$ cat src/rtl/uart_tx_fifo.sv
// UART transmitter with a transmit FIFO and a valid/ready input handshake.
// Runs on the system clock; bit timing comes from an internal baud counter.
//   clk, rst_n          : system clock, asynchronous active-low reset
//   in_data/in_valid    : word to queue, accepted when in_ready is high
//   in_ready            : FIFO not full
//   tx                  : serial line, idle high, registered
//   busy                : frame in progress or FIFO non-empty
//   fifo_count          : current FIFO occupancy
module uart_tx_fifo #(
  parameter int CLK_FREQ_HZ = 12000000,
  parameter int BAUD        = 9600,
  parameter int DATA_BITS   = 8,
  parameter int PARITY      = 0,
  parameter int STOP_BITS   = 1,
  parameter int FIFO_DEPTH  = 16
) (
  input  logic                              clk,
  input  logic                              rst_n,
  input  logic [DATA_BITS-1:0]              in_data,
  input  logic                              in_valid,
  output logic                              in_ready,
  output logic                              tx,
  output logic                              busy,
  output logic [$clog2(FIFO_DEPTH+1)-1:0]   fifo_count
);

  localparam int unsigned DIV   = CLK_FREQ_HZ / BAUD;
  localparam int unsigned DIV_W = (DIV > 1) ? $clog2(DIV) : 1;
  localparam int unsigned AW    = $clog2(FIFO_DEPTH);
  localparam int unsigned CW    = $clog2(FIFO_DEPTH + 1);

  typedef enum logic [2:0] {
    S_IDLE,
    S_START,
    S_DATA,
    S_PARITY,
    S_STOP
  } state_e;

  state_e               state_q, state_d;
  logic [DIV_W-1:0]     baud_q, baud_d;
  logic [3:0]           bit_q, bit_d;
  logic [DATA_BITS-1:0] shift_q, shift_d;
  logic                 par_q, par_d;
  logic                 tx_q, tx_d;
  logic [AW-1:0]        wr_ptr_q, wr_ptr_d;
  logic [AW-1:0]        rd_ptr_q, rd_ptr_d;
  logic [CW-1:0]        count_q, count_d;

  logic [DATA_BITS-1:0] mem [FIFO_DEPTH];
  logic [DATA_BITS-1:0] head;
  logic                 push;
  logic                 pop;
  logic                 tick;

  assign in_ready   = (count_q != CW'(FIFO_DEPTH));
  assign busy       = (state_q != S_IDLE) || (count_q != '0);
  assign tx         = tx_q;
  assign fifo_count = count_q;

  assign push = in_valid && in_ready;
  assign head = mem[rd_ptr_q];
  assign tick = (baud_q == DIV_W'(DIV - 1));

  always_ff @(posedge clk) begin
    if (push) begin
      mem[wr_ptr_q] <= in_data;
    end
  end

  always_comb begin
    state_d  = state_q;
    baud_d   = baud_q;
    bit_d    = bit_q;
    shift_d  = shift_q;
    par_d    = par_q;
    wr_ptr_d = wr_ptr_q;
    rd_ptr_d = rd_ptr_q;
    count_d  = count_q;
    pop      = 1'b0;

    if (state_q != S_IDLE) begin
      baud_d = tick ? '0 : baud_q + 1'b1;
    end

    case (state_q)
      S_IDLE: begin
        pop = (count_q != '0);
      end
      S_START: begin
        if (tick) begin
          state_d = S_DATA;
          bit_d   = '0;
        end
      end
      S_DATA: begin
        if (tick) begin
          shift_d = shift_q >> 1;
          if (bit_q == 4'(DATA_BITS - 1)) begin
            bit_d   = '0;
            state_d = (PARITY != 0) ? S_PARITY : S_STOP;
          end else begin
            bit_d = bit_q + 1'b1;
          end
        end
      end
      S_PARITY: begin
        if (tick) begin
          state_d = S_STOP;
        end
      end
      S_STOP: begin
        if (tick) begin
          if (bit_q == 4'(STOP_BITS - 1)) begin
            // Chain straight into the next frame when more data is queued.
            if (count_q != '0) begin
              pop = 1'b1;
            end else begin
              state_d = S_IDLE;
            end
          end else begin
            bit_d = bit_q + 1'b1;
          end
        end
      end
      default: state_d = S_IDLE;
    endcase

    if (pop) begin
      shift_d  = head;
      par_d    = (^head) ^ (PARITY == 1);
      state_d  = S_START;
      baud_d   = '0;
      bit_d    = '0;
      rd_ptr_d = rd_ptr_q + 1'b1;
    end

    if (push) begin
      wr_ptr_d = wr_ptr_q + 1'b1;
    end

    case ({push, pop})
      2'b10:   count_d = count_q + 1'b1;
      2'b01:   count_d = count_q - 1'b1;
      default: count_d = count_q;
    endcase

    // tx is registered from the current state, so the line trails the FSM
    // by one cycle; every bit still lasts exactly DIV cycles.
    case (state_q)
      S_START:  tx_d = 1'b0;
      S_DATA:   tx_d = shift_q[0];
      S_PARITY: tx_d = par_q;
      default:  tx_d = 1'b1;
    endcase
  end

  always_ff @(posedge clk or negedge rst_n) begin
    if (!rst_n) begin
      state_q  <= S_IDLE;
      baud_q   <= '0;
      bit_q    <= '0;
      shift_q  <= '0;
      par_q    <= 1'b0;
      tx_q     <= 1'b1;
      wr_ptr_q <= '0;
      rd_ptr_q <= '0;
      count_q  <= '0;
    end else begin
      state_q  <= state_d;
      baud_q   <= baud_d;
      bit_q    <= bit_d;
      shift_q  <= shift_d;
      par_q    <= par_d;
      tx_q     <= tx_d;
      wr_ptr_q <= wr_ptr_d;
      rd_ptr_q <= rd_ptr_d;
      count_q  <= count_d;
    end
  end

endmodule

$ cat config.mk
export PLATFORM = asap7
export DESIGN_NAME = uart_tx_fifo
export DESIGN_NICKNAME = d
export VERILOG_FILES = /design/src/rtl/uart_tx_fifo.sv
export SDC_FILE = /design/constraint.sdc
export NUM_CORES = 1
export LEC_CHECK = 0
export BUFFER_PORTS_ARGS = -buffer_cell BUFx2_ASAP7_75t_R
export CAP_MARGIN = 10
export CELL_PAD_IN_SITES_DETAIL_PLACEMENT = 2
export CELL_PAD_IN_SITES_GLOBAL_PLACEMENT = 2
export CORE_UTILIZATION = 43
export CORNER = BC
export DETAILED_ROUTE_END_ITERATION = 6
export GPL_ROUTABILITY_DRIVEN = 0
export HOLD_SLACK_MARGIN = 10.0
export PLACE_DENSITY_LB_ADDON = 0.1
export SLEW_MARGIN = 40
export SYNTH_ARGS = -nofsm -noshare
export SYNTH_HDL_FRONTEND = slang
export SYNTH_SLANG_ARGS = --single-unit
$ cat constraint.sdc
# times in ps, capacitances in fF
create_clock -name clk -period 400 [get_ports clk]
set_clock_uncertainty 15 [all_clocks]
set_input_delay 120 -clock clk [delete_from_list [all_inputs] [get_ports clk]]
set_output_delay 120 -clock clk [all_outputs]
set_load 5 [all_outputs]
Word-level counts from Yosys, hierarchy flattened

Memory sizes are Yosys's and may differ from the RTL's.
Cells that the tools add are included.

Bits in registers: 41
Bits in writable memories: 128
Bits of input ports: 11
Output and inout bits: 8
Word-level logic and storage cells: 79
Memories kept: 1

$add $sub $neg: 6
Equality and inequality tests: 18
Multiplexer cells: 30
Reduce and logical (&&, ||, !) cells: 15

Memory list:

| memory | depth | width | read ports | clocked after Yosys merged registers in | write ports | line | source |
|---|---|---|---|---|---|---|---|
| mem    | 16    | 8     | 1          | 0                                       | 1           | 50   | `logic [DATA_BITS-1:0] mem [FIFO_DEPTH];` |

Operator list:

| operator                                                              | number |
|---|---|
| 11-bit 2-to-1 mux                                                     | 3 |
| 3-bit 2-to-1 mux                                                      | 8 |
| 4-bit 2-to-1 mux                                                      | 6 |
| 8-bit 2-to-1 mux                                                      | 3 |
| 3-bit != test, second input constant                                  | 8 |
| 3-bit case mux with 5 select lines                                    | 1 |
| 4-bit by 1-bit adder with 4-bit output, second input constant         | 3 |
| 4-bit case mux with 3 select lines                                    | 1 |
| 11-bit by 1-bit adder with 11-bit output, second input constant       | 1 |
| 11-bit equality test, second input constant                           | 1 |
| 5-bit case mux with 2 select lines                                    | 1 |
| 8-bit AND reduction                                                   | 1 |
| 2-bit nonzero test                                                    | 4 |
| 8-bit XOR reduction                                                   | 1 |
| 3-bit by 2-bit equality test with 1-bit output, second input constant | 2 |
| 5-bit by 1-bit adder with 5-bit output, second input constant         | 1 |
| 1-bit 2-to-1 mux                                                      | 5 |
| 5-bit != test, second input constant                                  | 1 |
| 5-bit AND reduction                                                   | 1 |
| 5-bit nonzero test                                                    | 1 |
| 5-bit by 1-bit subtractor with 5-bit output, second input constant    | 1 |
| 4-bit by 3-bit equality test with 1-bit output, second input constant | 1 |
| 4-bit zero test                                                       | 1 |
| 4-bit nonzero test                                                    | 1 |
| other kinds (12)                                                      | 12 |

Depth between registers and ports, before layout

Gate-level depths: netlist of run 1.

Depth in word-level cells: 7
Mapped depth: 12

Least setup slack after synthesis of run 1

No wires, ideal clock.

Path type: register to register
From: register baud_q[2]
To: register count_q[3] (netlist: fifo_count[3])
Arrival time: 273.2 ps
Path slack: 97.1 ps
Cell stages (with the launch flop): 12
Path buffers: 0
Clock period less this slack: 302.9 ps
Cells stage by stage: DFFASRHQNx1 -> AND4x1 -> AND4x1 -> AND4x1 -> OA21x2 -> AND2x2 -> FAx1 -> INVx1 -> FAx1 -> AND3x1 -> AO21x1 -> XNOR2x2

Word-level cells in the longest chain between the ends: 5
Elaborated cells on any way between the ends: 7
Those cells by class: eq/ne (3); mux (3); reduce/logical (1)

RTL lines:

| element                                                                                      | line | source |
|---|---|---|
| start, declared                                                                              | 41   | `logic [DIV_W-1:0] baud_q, baud_d;` |
| start signal, assigned                                                                       | 171  | `baud_q <= baud_d;` |
| 11-bit equality test *                                                                       | 63   | `assign tick = (baud_q == DIV_W'(DIV - 1));` |
| 1-bit 2-to-1 mux *                                                                           | 113  | `if (tick) begin` |
| 1-bit case mux with 2 select lines *                                                         | 86   | `case (state_q)` |
| 2-bit by 1-bit equality test with 1-bit output / 2-bit equality test (equally long branches) | 142  | `case ({push, pop})` |
| 5-bit case mux with 2 select lines / 2-bit nonzero test (equally long branches)              | n/a  |  |
| end signal, assigned                                                                         | 178  | `count_q <= count_d;` |
| end, declared                                                                                | 48   | `logic [CW-1:0] count_q, count_d;` |

Every way passes the cells marked *; elsewhere a longest branch is shown, timed or not.
A chain may end at the register's enable or synchronous reset.

Worst setup path after layout of run 1

From: register state_q[0]
To: output busy

Word-level cells in the longest chain between the ends: 2

RTL lines:

| element                | line | source |
|---|---|---|
| start, declared        | 40   | `state_e state_q, state_d;` |
| start signal, assigned | 170  | `state_q <= state_d;` |
| 3-bit nonzero test     | 57   | `assign busy = (state_q != S_IDLE) \|\| (count_q != '0);` |
| 1-bit logical OR       | 57   |  |
| end, declared          | 23   | `output logic busy,` |

Every way passes these cells.

==> results of run 1 <==
-- kinds of logic (layout without fill, tap and decap cells) --
logic type,count (synthesis),count (layout),synth area share
flops,169,169,0.431
buf+inv,133,129,0.0644
xor+xnor,21,21,0.0274
compound gates,274,274,0.231
simple gates,332,332,0.243
fa+ha+maj,2,2,0.00333
other cells,1,41,0.000356
-- area by class of cell --
type / count / area, sq um
Tie cell: 41 / 1.79
Timing Repair Buffer: 27 / 2.16
Clock inverter: 10 / 2.11
Clock buffer: 22 / 4.99
Inverter: 70 / 3.09
Fill cell: 1736 / 149
Sequential cell: 169 / 52.9
Multi-Input combinational cell: 629 / 61.9
Tap cell: 124 / 3.62
-- flip-flops by register name, summed over array words and instances (netlist names), 3 cells and up --
signal and flops:
baud_q 11, bit_q 4, fifo_count 5, mem 128, rd_ptr_q 4, shift_q 8
state_q 3, wr_ptr_q 4
-- power by group --
part | internal [W] | total, W | switching, W
Sequential | 0.00111 | 0.00134 | 0.000236
Combinational | 0.000543 | 0.000967 | 0.000424
Clock | 0.000376 | 0.000658 | 0.000282
-- critical path, delay by kind of cell (launching register included) --
kind / cells / cell delay [ps]
buffers and inverters: 2 / 27
flip-flops: 1 / 67
AND/OR/NAND/NOR: 2 / 56
-- path summary, 6_finish.rpt --
kind                                    end
worst max-delay path                   busy
worst min-delay path             mem[11][4]
worst max register to register        par_q
worst min register to register   mem[11][4]
max in group asynchronous       wr_ptr_q[3]
min in group asynchronous         baud_q[4]
-- routing by layer --
layer | global-route usage | vias to the layer above | wire length, um
M1 | - | 3131 | -
M2 | 0.210 | 4750 | 1120
M3 | 0.216 | 228 | 1520
M4 | 0.0153 | 35 | 100
M5 | 0.0181 | 0 | 41
M6 | 0 | 0 | 0
M7 | 0 | - | 0
-- layout by cell type (no fill, tap or decap), types with 2 or more instances in the layout --
master,n
AND2x2,47
AND2x4,2
AND3x1,24
AND4x1,12
AND5x1,2
AO211x2,6
AO21x1,163
AO22x1,4
AO32x1,2
AO33x2,2
AOI21x1,8
AOI22x1,3
BUFx10,16
BUFx2,19
BUFx24,3
BUFx3,8
CKINVDCx5p33,4
DFFASRHQNx1,41
DFFHQNx1,128
FAx1,2
INVx1,68
INVx2,2
INVx5,4
NAND2x1,73
NOR2x1,135
NOR3x1,3
OA211x2,49
OA21x2,15
OA31x2,2
OA33x2,5
OAI21x1,13
OR2x2,7
OR3x1,20
OR4x1,4
TIEHIx1,41
XNOR2x2,14
XOR2x2,7
-- per-stage QoR --
stage,cells,hold WS [ps],util,worst slack (ps)
2_1_floorplan,972,30.7,-,97.1
3_3_place_gp,1060,31.7,0.445,76.9
3_5_place_dp,1060,31.7,0.445,71.9
4_1_cts,1092,32.5,0.470,47.8
5_1_grt,1092,34.5,0.470,41.4
6_report,1092,32.7,0.470,50.0
==> out/results.ini, run 1 <==
[placement]
dp_hpwl_mm = 1.94
placed_area_sq_um = 125
io_buffers = 18

[layout]
layout.nets = 968
drive_gt1_frac = 0.225
synthToLayoutAreaGrowth_pct = 8.00
n_antenna_cell = 0
final_area_sq_um = 133

[critical_path]
criticalPathCategory = reg2out
worstRegToRegCells = 8
rrSetupSlack_ps = 67
crit_arrival_ps = 215
startpoint_type = flop
r2r_start = rd_ptr_q[0]
critPathCaptureType = primary output
cp.required_ps = 265
critPathMaxFanout = 9
crit_chain = AND3x2 > AND2x4 > INVx1 > BUFx2
crit_start = state_q[0]
slowest_delay_ps = 67
slowest_stage = DFFASRHQNx1

[cts]
clock_path_buffers = 2
post-cts-setup-buffer-count = 0
path_clk_slew_ps = 14
post_cts_resized = 0
cts_root_buf = BUFx4
h-tree-depth = 4
holdBufCountCts = 0
insertion_delay_ps = 65
cts_buffers = 17
cts_sinks = 169
cts_tree = built

[pwr]
power.leakage_nw = 78.6
powerDensity_mw_per_mm2 = 22400
power_w = 0.00297
peakVddDrop_uv = 5620

[logic_synthesis]
syn_area_per_cell_sq_um = 0.132
seq_area_frac_synth = 0.431
syn-cell-area_sq_um = 123
syn_inst = 932
yosysWarnings = 1
ys_ff_latch = 169
synth-main-ff-cell = DFFHQNx1
yosys.area.top_type = DFFHQNx1
synth_cell_type_count = 40
post-synth-top-count-cell = AO21x1
synth_area_leaders = DFFHQNx1 (30%), DFFASRHQNx1 (13%), AO21x1 (12%), NOR2x1 (9.6%), NAND2x1 (5.2%)
synthTopCellsByCount = AO21x1 (163), NOR2x1 (135), DFFHQNx1 (128)
synth.top_cell.area_share = 0.304
synthArstFlopShare = 0.243

[timing]
setup_violations = 0
fmax_mhz = 2860
relSlewSlack = 0.608
fin_crit_ps = 350
period_share = 0.875
worstMarginPinSlew_ps = 125
rsz0062_at_grt = no
fin_tns_setup_ps = 0
slew_viol_final = 0
finalHoldViolCount = 0

[global_route]
grt_pass1_wl_mm = 4.34
grt_pass1_vias = 8094
grt_util_all_layers = 0.0955
grt_max_degree = 78
gr-total-overflow = 0

[detailed_routing]
drtPass1Iterations = 4
drc = 0
vias_per_cell = 7.46
vias = 8144
ant_nets = 0
post_drt_wl_per_cell_um = 2.54
routed_wl_mm = 2.78
drt_iter0_drc = 124

[floorplan]
die_h_um = 18.9
die_width_um = 18.9
io_pins = 19
core_area_sq_um = 282
start_util = 0.435
fp-row-count = 62
die_area_sq_um = 357

[worst_hold_path]
hp-start = mem[11][4]
min_path_cells = 2
hold_path_class = reg2reg

[outcome]
status = finished, final reports clean

[flow_run]
maxCapViolCount = 0

Power figures use the tool's default switching activity.
==> inputs of run 2 (changes only) <==
--- a/config.mk
+++ b/config.mk
@@ -15,6 +15,7 @@
 export GPL_ROUTABILITY_DRIVEN = 0
 export HOLD_SLACK_MARGIN = 10.0
 export PLACE_DENSITY_LB_ADDON = 0.1
+export RECOVER_POWER = 50
 export SLEW_MARGIN = 40
 export SYNTH_ARGS = -nofsm -noshare
 export SYNTH_HDL_FRONTEND = slang
==> out/results.ini, run 2 (synthesis results as in run 1) <==
[timing]
slew_viol_final = 0  ; unchanged
setup_violations = 0  ; unchanged
rsz0062_at_grt = no
relSlewSlack = 0.608  ; unchanged
fin_tns_setup_ps = 0  ; unchanged
worstMarginPinSlew_ps = 125  ; unchanged
period_share = 0.883  ; +0.00790
setup_ws_ps = 46.8  ; -3.16 ps
fin_crit_ps = 353  ; +3.16 ps
finalHoldViolCount = 0  ; unchanged
fmax_mhz = 2830  ; -0.90%

[pwr]
power.leakage_nw = 78.5  ; about the same
peakVddDrop_uv = 5620  ; about the same
intPower_w = 0.00203  ; about the same
pwr-share-comb = 0.326  ; about the same
netSwitchingPower_w = 0.000941  ; about the same
powerDensity_mw_per_mm2 = 22400  ; about the same
power_frac_clock = 0.222  ; about the same
p_sw_frac = 0.317  ; about the same
pwr-share-seq = 0.453  ; about the same

[cts]
cts_tree = built
post-cts-setup-buffer-count = 0  ; unchanged
insertion_delay_ps = 65  ; about the same
cts_root_buf = BUFx4
cts_buffers = 17  ; unchanged
h-tree-depth = 4  ; unchanged
holdBufCountCts = 0  ; unchanged
cts_sinks = 169  ; unchanged
path_clk_slew_ps = 14  ; about the same
clock_path_buffers = 2  ; unchanged
post_cts_resized = 0  ; unchanged

[global_route]
grt_util_all_layers = 0.0955  ; unchanged
grt_pass1_wl_mm = 4.34  ; unchanged
busiest_layer = M3
gr-usage-m2 = 0.210  ; unchanged
grt_pass1_vias = 8094  ; unchanged
gr-total-overflow = 0  ; unchanged
grt_max_degree = 78  ; unchanged
grt_use_m4 = 0.0153  ; unchanged
m3_usage = 0.216  ; unchanged

[floorplan]
core_area_sq_um = 282  ; unchanged
io_pins = 19  ; unchanged
fp-row-count = 62  ; unchanged
die_area_sq_um = 357  ; unchanged
start_util = 0.435  ; unchanged
die_width_um = 18.9  ; unchanged
die_h_um = 18.9  ; unchanged

[layout]
n_antenna_cell = 0  ; unchanged
final_cell_mix = AO21x1 (163), NOR2x1 (135), DFFHQNx1 (128)
final_common_cell = AO21x1
final_area_sq_um = 133  ; about the same
reg_top3 = mem x128, baud_q x11, shift_q x8
drive_gt1_frac = 0.224  ; -0.00103
largest_reg_flops = 128  ; unchanged
largest_register = mem
synthToLayoutAreaGrowth_pct = 7.97  ; about the same
layout.nets = 968  ; unchanged

[detailed_routing]
vias = 8141  ; -0.037%
drtPass1Iterations = 4  ; unchanged
post_drt_wl_per_cell_um = 2.54  ; unchanged
drt_iter0_drc = 124  ; unchanged
vias_per_cell = 7.46  ; about the same
ant_nets = 0  ; unchanged
routed_wl_mm = 2.78  ; unchanged
drc = 0  ; unchanged

[placement]
placed_area_sq_um = 125  ; unchanged
io_buffers = 18  ; unchanged
post-place-ws_ps = 71.9  ; unchanged
dp_hpwl_mm = 1.94  ; unchanged

[critical_path]
crit_arrival_ps = 218  ; +3 ps
critPathCaptureType = primary output
critPathMaxFanout = 9  ; unchanged
startpoint_type = flop
cp.required_ps = 265  ; about the same
criticalPathCategory = reg2out

[outcome]
status = finished, final reports clean

[worst_hold_path]
hold_path_class = reg2reg

[flow_run]
maxCapViolCount = 0  ; unchanged

## run 2: changes by cell type in the layout (fill, tap and decap cells not counted)
| cell | before | now |
|---|---|---|
| BUFx2 | 19 | 20 |
| AND3x1 | 24 | 25 |
| BUFx3 | 8 | 7 |
| AND3x2 | 1 | 0 |
## run 2: metrics by stage
stage | cells | hold slack [ps] | total power [W] | util
2_1_floorplan | 972 | 30.7 | 0.00222 | -
3_3_place_gp | 1060 | 31.7 | 0.00230 | 0.445
3_5_place_dp | 1060 | 31.7 | 0.00233 | 0.445
4_1_cts | 1092 | 32.5 | 0.00298 | 0.470
5_1_grt | 1092 | 34.5 | 0.00306 | 0.470
6_report | 1092 | 32.7 | 0.00297 | 0.470
## run 2: layout make-up
| type | instances | area [sq um] |
|---|---|---|
| Fill cell | 1738 | 150 |
| Clock buffer | 22 | 4.99 |
| Sequential cell | 169 | 52.9 |
| Tie cell | 41 | 1.79 |
| Clock inverter | 10 | 2.11 |
| Inverter | 70 | 3.09 |
| Tap cell | 124 | 3.62 |
| Timing Repair Buffer | 27 | 2.14 |
| Multi-Input combinational cell | 629 | 61.9 |
## run 2: path summary, 6_finish.rpt
path	startpoint	end	slack, ps	cells past startpoint
min in group asynchronous	rst_n	baud_q[4]	45	1
hold reg to reg	mem[11][4]	mem[11][4]	33	2
setup reg to reg	rd_ptr_q[0]	par_q	67	8
hold / removal	mem[11][4]	mem[11][4]	33	2
max in group asynchronous	rst_n	wr_ptr_q[3]	249	2
setup / recovery	state_q[0]	busy	47	4
## run 2: critical path, stage by stage (launching register included)
cell and delay, ps:
DFFASRHQNx1 67, AND3x1 36, AND2x4 22, INVx1 8, BUFx2 20
## run 2: per-layer routing
| layer | routed length (um) | part of all wire | up-vias |
|---|---|---|---|
| M1 | - | - | 3131 |
| M6 | 0 | 0 | 0 |
| M4 | 99 | 0.036 | 35 |
| M3 | 1520 | 0.55 | 226 |
| M2 | 1120 | 0.40 | 4749 |
| M5 | 41 | 0.015 | 0 |
| M7 | 0 | 0 | - |
## run 2: power groups by stage
stage	combinational, W	clock [W]	sequential, W
2_1_floorplan	0.000898	0	0.00133
3_3_place_gp	0.000945	0	0.00136
3_5_place_dp	0.000965	0	0.00137
4_1_cts	0.000971	0.000665	0.00135
5_1_grt	0.00102	0.000684	0.00136
6_report	0.000967	0.000658	0.00134
==> inputs of run 3 (changes only) <==
--- a/config.mk
+++ b/config.mk
@@ -5,6 +5,7 @@
 export SDC_FILE = /design/constraint.sdc
 export NUM_CORES = 1
 export LEC_CHECK = 0
+export ABC_AREA = 1
 export BUFFER_PORTS_ARGS = -buffer_cell BUFx2_ASAP7_75t_R
 export CAP_MARGIN = 10
 export CELL_PAD_IN_SITES_DETAIL_PLACEMENT = 2
==> out/results.ini, run 3 <==
[outcome]
status = finished, final reports clean

[global_route]
grt_pass1_wl_mm = 4.19  ; -3.5%
grt_util_all_layers = 0.0879  ; -0.00759
gr-total-overflow = 0  ; unchanged
grt_max_degree = 68  ; -13%
grt_pass1_vias = 7854  ; -3.0%

[floorplan]
die_h_um = 19.4  ; +2.8%
die_width_um = 19.4  ; +2.8%
start_util = 0.434  ; -0.000728
fp-row-count = 64  ; +3.2%
io_pins = 19  ; unchanged
die_area_sq_um = 377  ; +5.7%
core_area_sq_um = 300  ; +6.5%

[critical_path]
worstRegToRegCells = 11  ; +3
rrSetupSlack_ps = 68  ; +2 ps
crit_chain = AND4x1 > AND3x1 > INVx1 > BUFx2
critPathCaptureType = primary output
criticalPathCategory = reg2out
startpoint_type = flop
critPathMaxFanout = 5  ; -4
crit_arrival_ps = 243  ; +25 ps
cp.required_ps = 265  ; about the same
slowest_stage = DFFASRHQNx1
r2r_end = shift_q[3]
crit_start = fifo_count[3]
slowest_delay_ps = 55  ; -12 ps
critPathCapture = busy
r2r_start = state_q[2]

[detailed_routing]
routed_wl_mm = 2.66  ; -4.2%
post_drt_wl_per_cell_um = 2.29  ; -9.8%
vias_per_cell = 6.96  ; -6.7%
ant_nets = 0  ; unchanged
wl_m4_um = 78  ; -21%
vias = 8070  ; -0.87%
drtPass1Iterations = 2  ; -2
m3WireLength_mm = 1.36  ; -11%
drt_iter0_drc = 116  ; -6.5%
drc = 0  ; unchanged
wl_m2_mm = 1.19  ; +6.4%

[placement]
dp_hpwl_mm = 1.82  ; -5.7%
io_buffers = 18  ; unchanged

[cts]
clock_path_buffers = 2  ; unchanged
cts_sinks = 169  ; unchanged
cts_buffers = 17  ; unchanged
h-tree-depth = 4  ; unchanged
post_cts_resized = 0  ; unchanged
insertion_delay_ps = 65  ; about the same
path_clk_slew_ps = 13  ; about the same
cts_root_buf = BUFx4
post-cts-setup-buffer-count = 0  ; unchanged
holdBufCountCts = 0  ; unchanged
cts_tree = built

[pwr]
p_sw_frac = 0.319  ; +0.00219
peakVddDrop_uv = 4540  ; -19%
intPower_w = 0.00197  ; -2.9%
power_frac_clock = 0.217  ; -0.005
power.leakage_nw = 82.9  ; +5.6%
netSwitchingPower_w = 0.000924  ; -1.9%
pwr-share-seq = 0.432  ; -0.021
pwr-share-comb = 0.351  ; +0.025
power_w = 0.00289  ; -2.5%
powerDensity_mw_per_mm2 = 21000  ; -6.1%

[timing]
worstMarginPinSlew_ps = 151  ; +26.1 ps
fin_crit_ps = 378  ; +24.7 ps
finalHoldViolCount = 0  ; unchanged
fin_tns_setup_ps = 0  ; unchanged
period_share = 0.945  ; +0.0617
setup_violations = 0  ; unchanged
relSlewSlack = 0.527  ; -0.0816
rsz0062_at_grt = no
fmax_mhz = 2650  ; -6.5%
slew_viol_final = 0  ; unchanged

[layout]
n_antenna_cell = 0  ; unchanged
synthToLayoutAreaGrowth_pct = 5.37
largest_reg_flops = 128  ; unchanged
reg_top3 = mem x128, baud_q x11, shift_q x8
final_common_cell = NAND2x1
largest_register = mem
drive_gt1_frac = 0.214  ; -0.0100
post-route-util = 0.458  ; -0.0121
fillers = 1890  ; +8.7%
layout.nets = 1033  ; +6.7%
final_cell_mix = NAND2x1 (163), DFFHQNx1 (128), NOR2x1 (119)

[worst_hold_path]
hold_path_class = reg2reg

[logic_synthesis]
syn_inst = 989  ; +6.1%
synthArstFlopShare = 0.243  ; unchanged
ys_ff_latch = 169  ; unchanged
post-synth-top-count-cell = NAND2x1
syn_area_per_cell_sq_um = 0.132  ; +0.23%
synth_area_leaders = DFFHQNx1 (29%), DFFASRHQNx1 (12%), NAND2x1 (10%), OA21x2 (8.0%), NOR2x1 (7.9%)
synthTopCellsByCount = NAND2x1 (153), DFFHQNx1 (128), NOR2x1 (118)
yosysWarnings = 1  ; unchanged
syn-cell-area_sq_um = 131  ; +6.4%
seq_area_frac_synth = 0.405  ; -0.0257
yosys.area.top_type = DFFHQNx1
synth_cell_type_count = 35  ; -13%
synth.top_cell.area_share = 0.286  ; -0.0182
synth-main-ff-cell = DFFHQNx1

[flow_run]
maxCapViolCount = 0  ; unchanged

[run 3: cell count changes after synthesis, moves of 14 or more]
cell     delta
BUFx3      +14
NOR2x1     -17
OAI21x1    +57
NAND2x2    +16
NAND2x1    +80
AND3x1     +33
AO21x1    -106
OA21x2     +87
BUFx2      -41
XNOR2x2    -14
OR3x1      -20
AND2x2     -26
AOI21x1    +33
OA211x2    -48
[run 3: area by class of cell]
class                           instances  area [sq um]  share of cell area
Sequential cell                       169          52.9               0.384
Multi-Input combinational cell        685          67.5               0.491
Clock inverter                          5         0.306             0.00223
Inverter                               76          3.46              0.0251
Timing Repair Buffer                   30          2.43              0.0177
Tie cell                               41          1.79              0.0130
Tap cell                              128          3.73              0.0271
Clock buffer                           26          5.41              0.0393
[run 3: cells by family after synthesis]
| kind of cell | Yosys count | synth area share |
|---|---|---|
| adder cells (fa/ha/maj) | 2 | 0.00313 |
| buffers and inverters | 134 | 0.0723 |
| flip-flops | 169 | 0.405 |
| other | 1 | 0.000335 |
| XOR/XNOR | 18 | 0.0226 |
| AO/OA/AOI/OAI | 277 | 0.224 |
| AND/OR/NAND/NOR | 388 | 0.272 |
[run 3: worst min-delay path by stage]
| stage | cells after the start | start | to |
|---|---|---|---|
| 6_report | 1 | shift_q[5] | shift_q[5] |
| 3_3_place_gp | 1 | shift_q[3] | shift_q[3] |
| 4_1_cts | 1 | shift_q[5] | shift_q[5] |
| 2_1_floorplan | 1 | shift_q[1] | shift_q[1] |
| 3_5_place_dp | 1 | shift_q[5] | shift_q[5] |
| 5_1_grt | 1 | shift_q[5] | shift_q[5] |
[run 3: routing by layer]
layer,vias to the layer above,GRT usage,share of wire
M7,-,0,0
M6,0,0,0
M5,0,0.0192,0.014
M4,32,0.0158,0.029
M3,164,0.185,0.51
M2,4661,0.205,0.45
M1,3213,-,-
[run 3: critical path: cells and delay by family (launching register included)]
kind / cells / cell delay, ps
flip-flops: 1 / 55
AND/OR/NAND/NOR: 2 / 73
buffers and inverters: 2 / 47
[run 3: per-stage QoR]
stage | setup slack [ps] | cells | hold WS, ps | area [sq um]
global placement | 77.3 | 1129 | 23.2 | 133
finish | 22.1 | 1160 | 23.3 | 138
CTS | 17.6 | 1160 | 23.6 | 138
global route | 9.64 | 1160 | 25.0 | 138
detailed placement | 75.8 | 1129 | 23.4 | 133
floorplan | 97.8 | 1029 | 21.8 | 132
[run 3: power by group through the flow]
stage	Sequential, W	Clock (W)	Combinational (W)
global route	0.00126	0.000654	0.00107
detailed placement	0.00127	0	0.00103
global placement	0.00127	0	0.00102
CTS	0.00125	0.000635	0.00104
finish	0.00125	0.000627	0.00102
floorplan	0.00125	0	0.000968
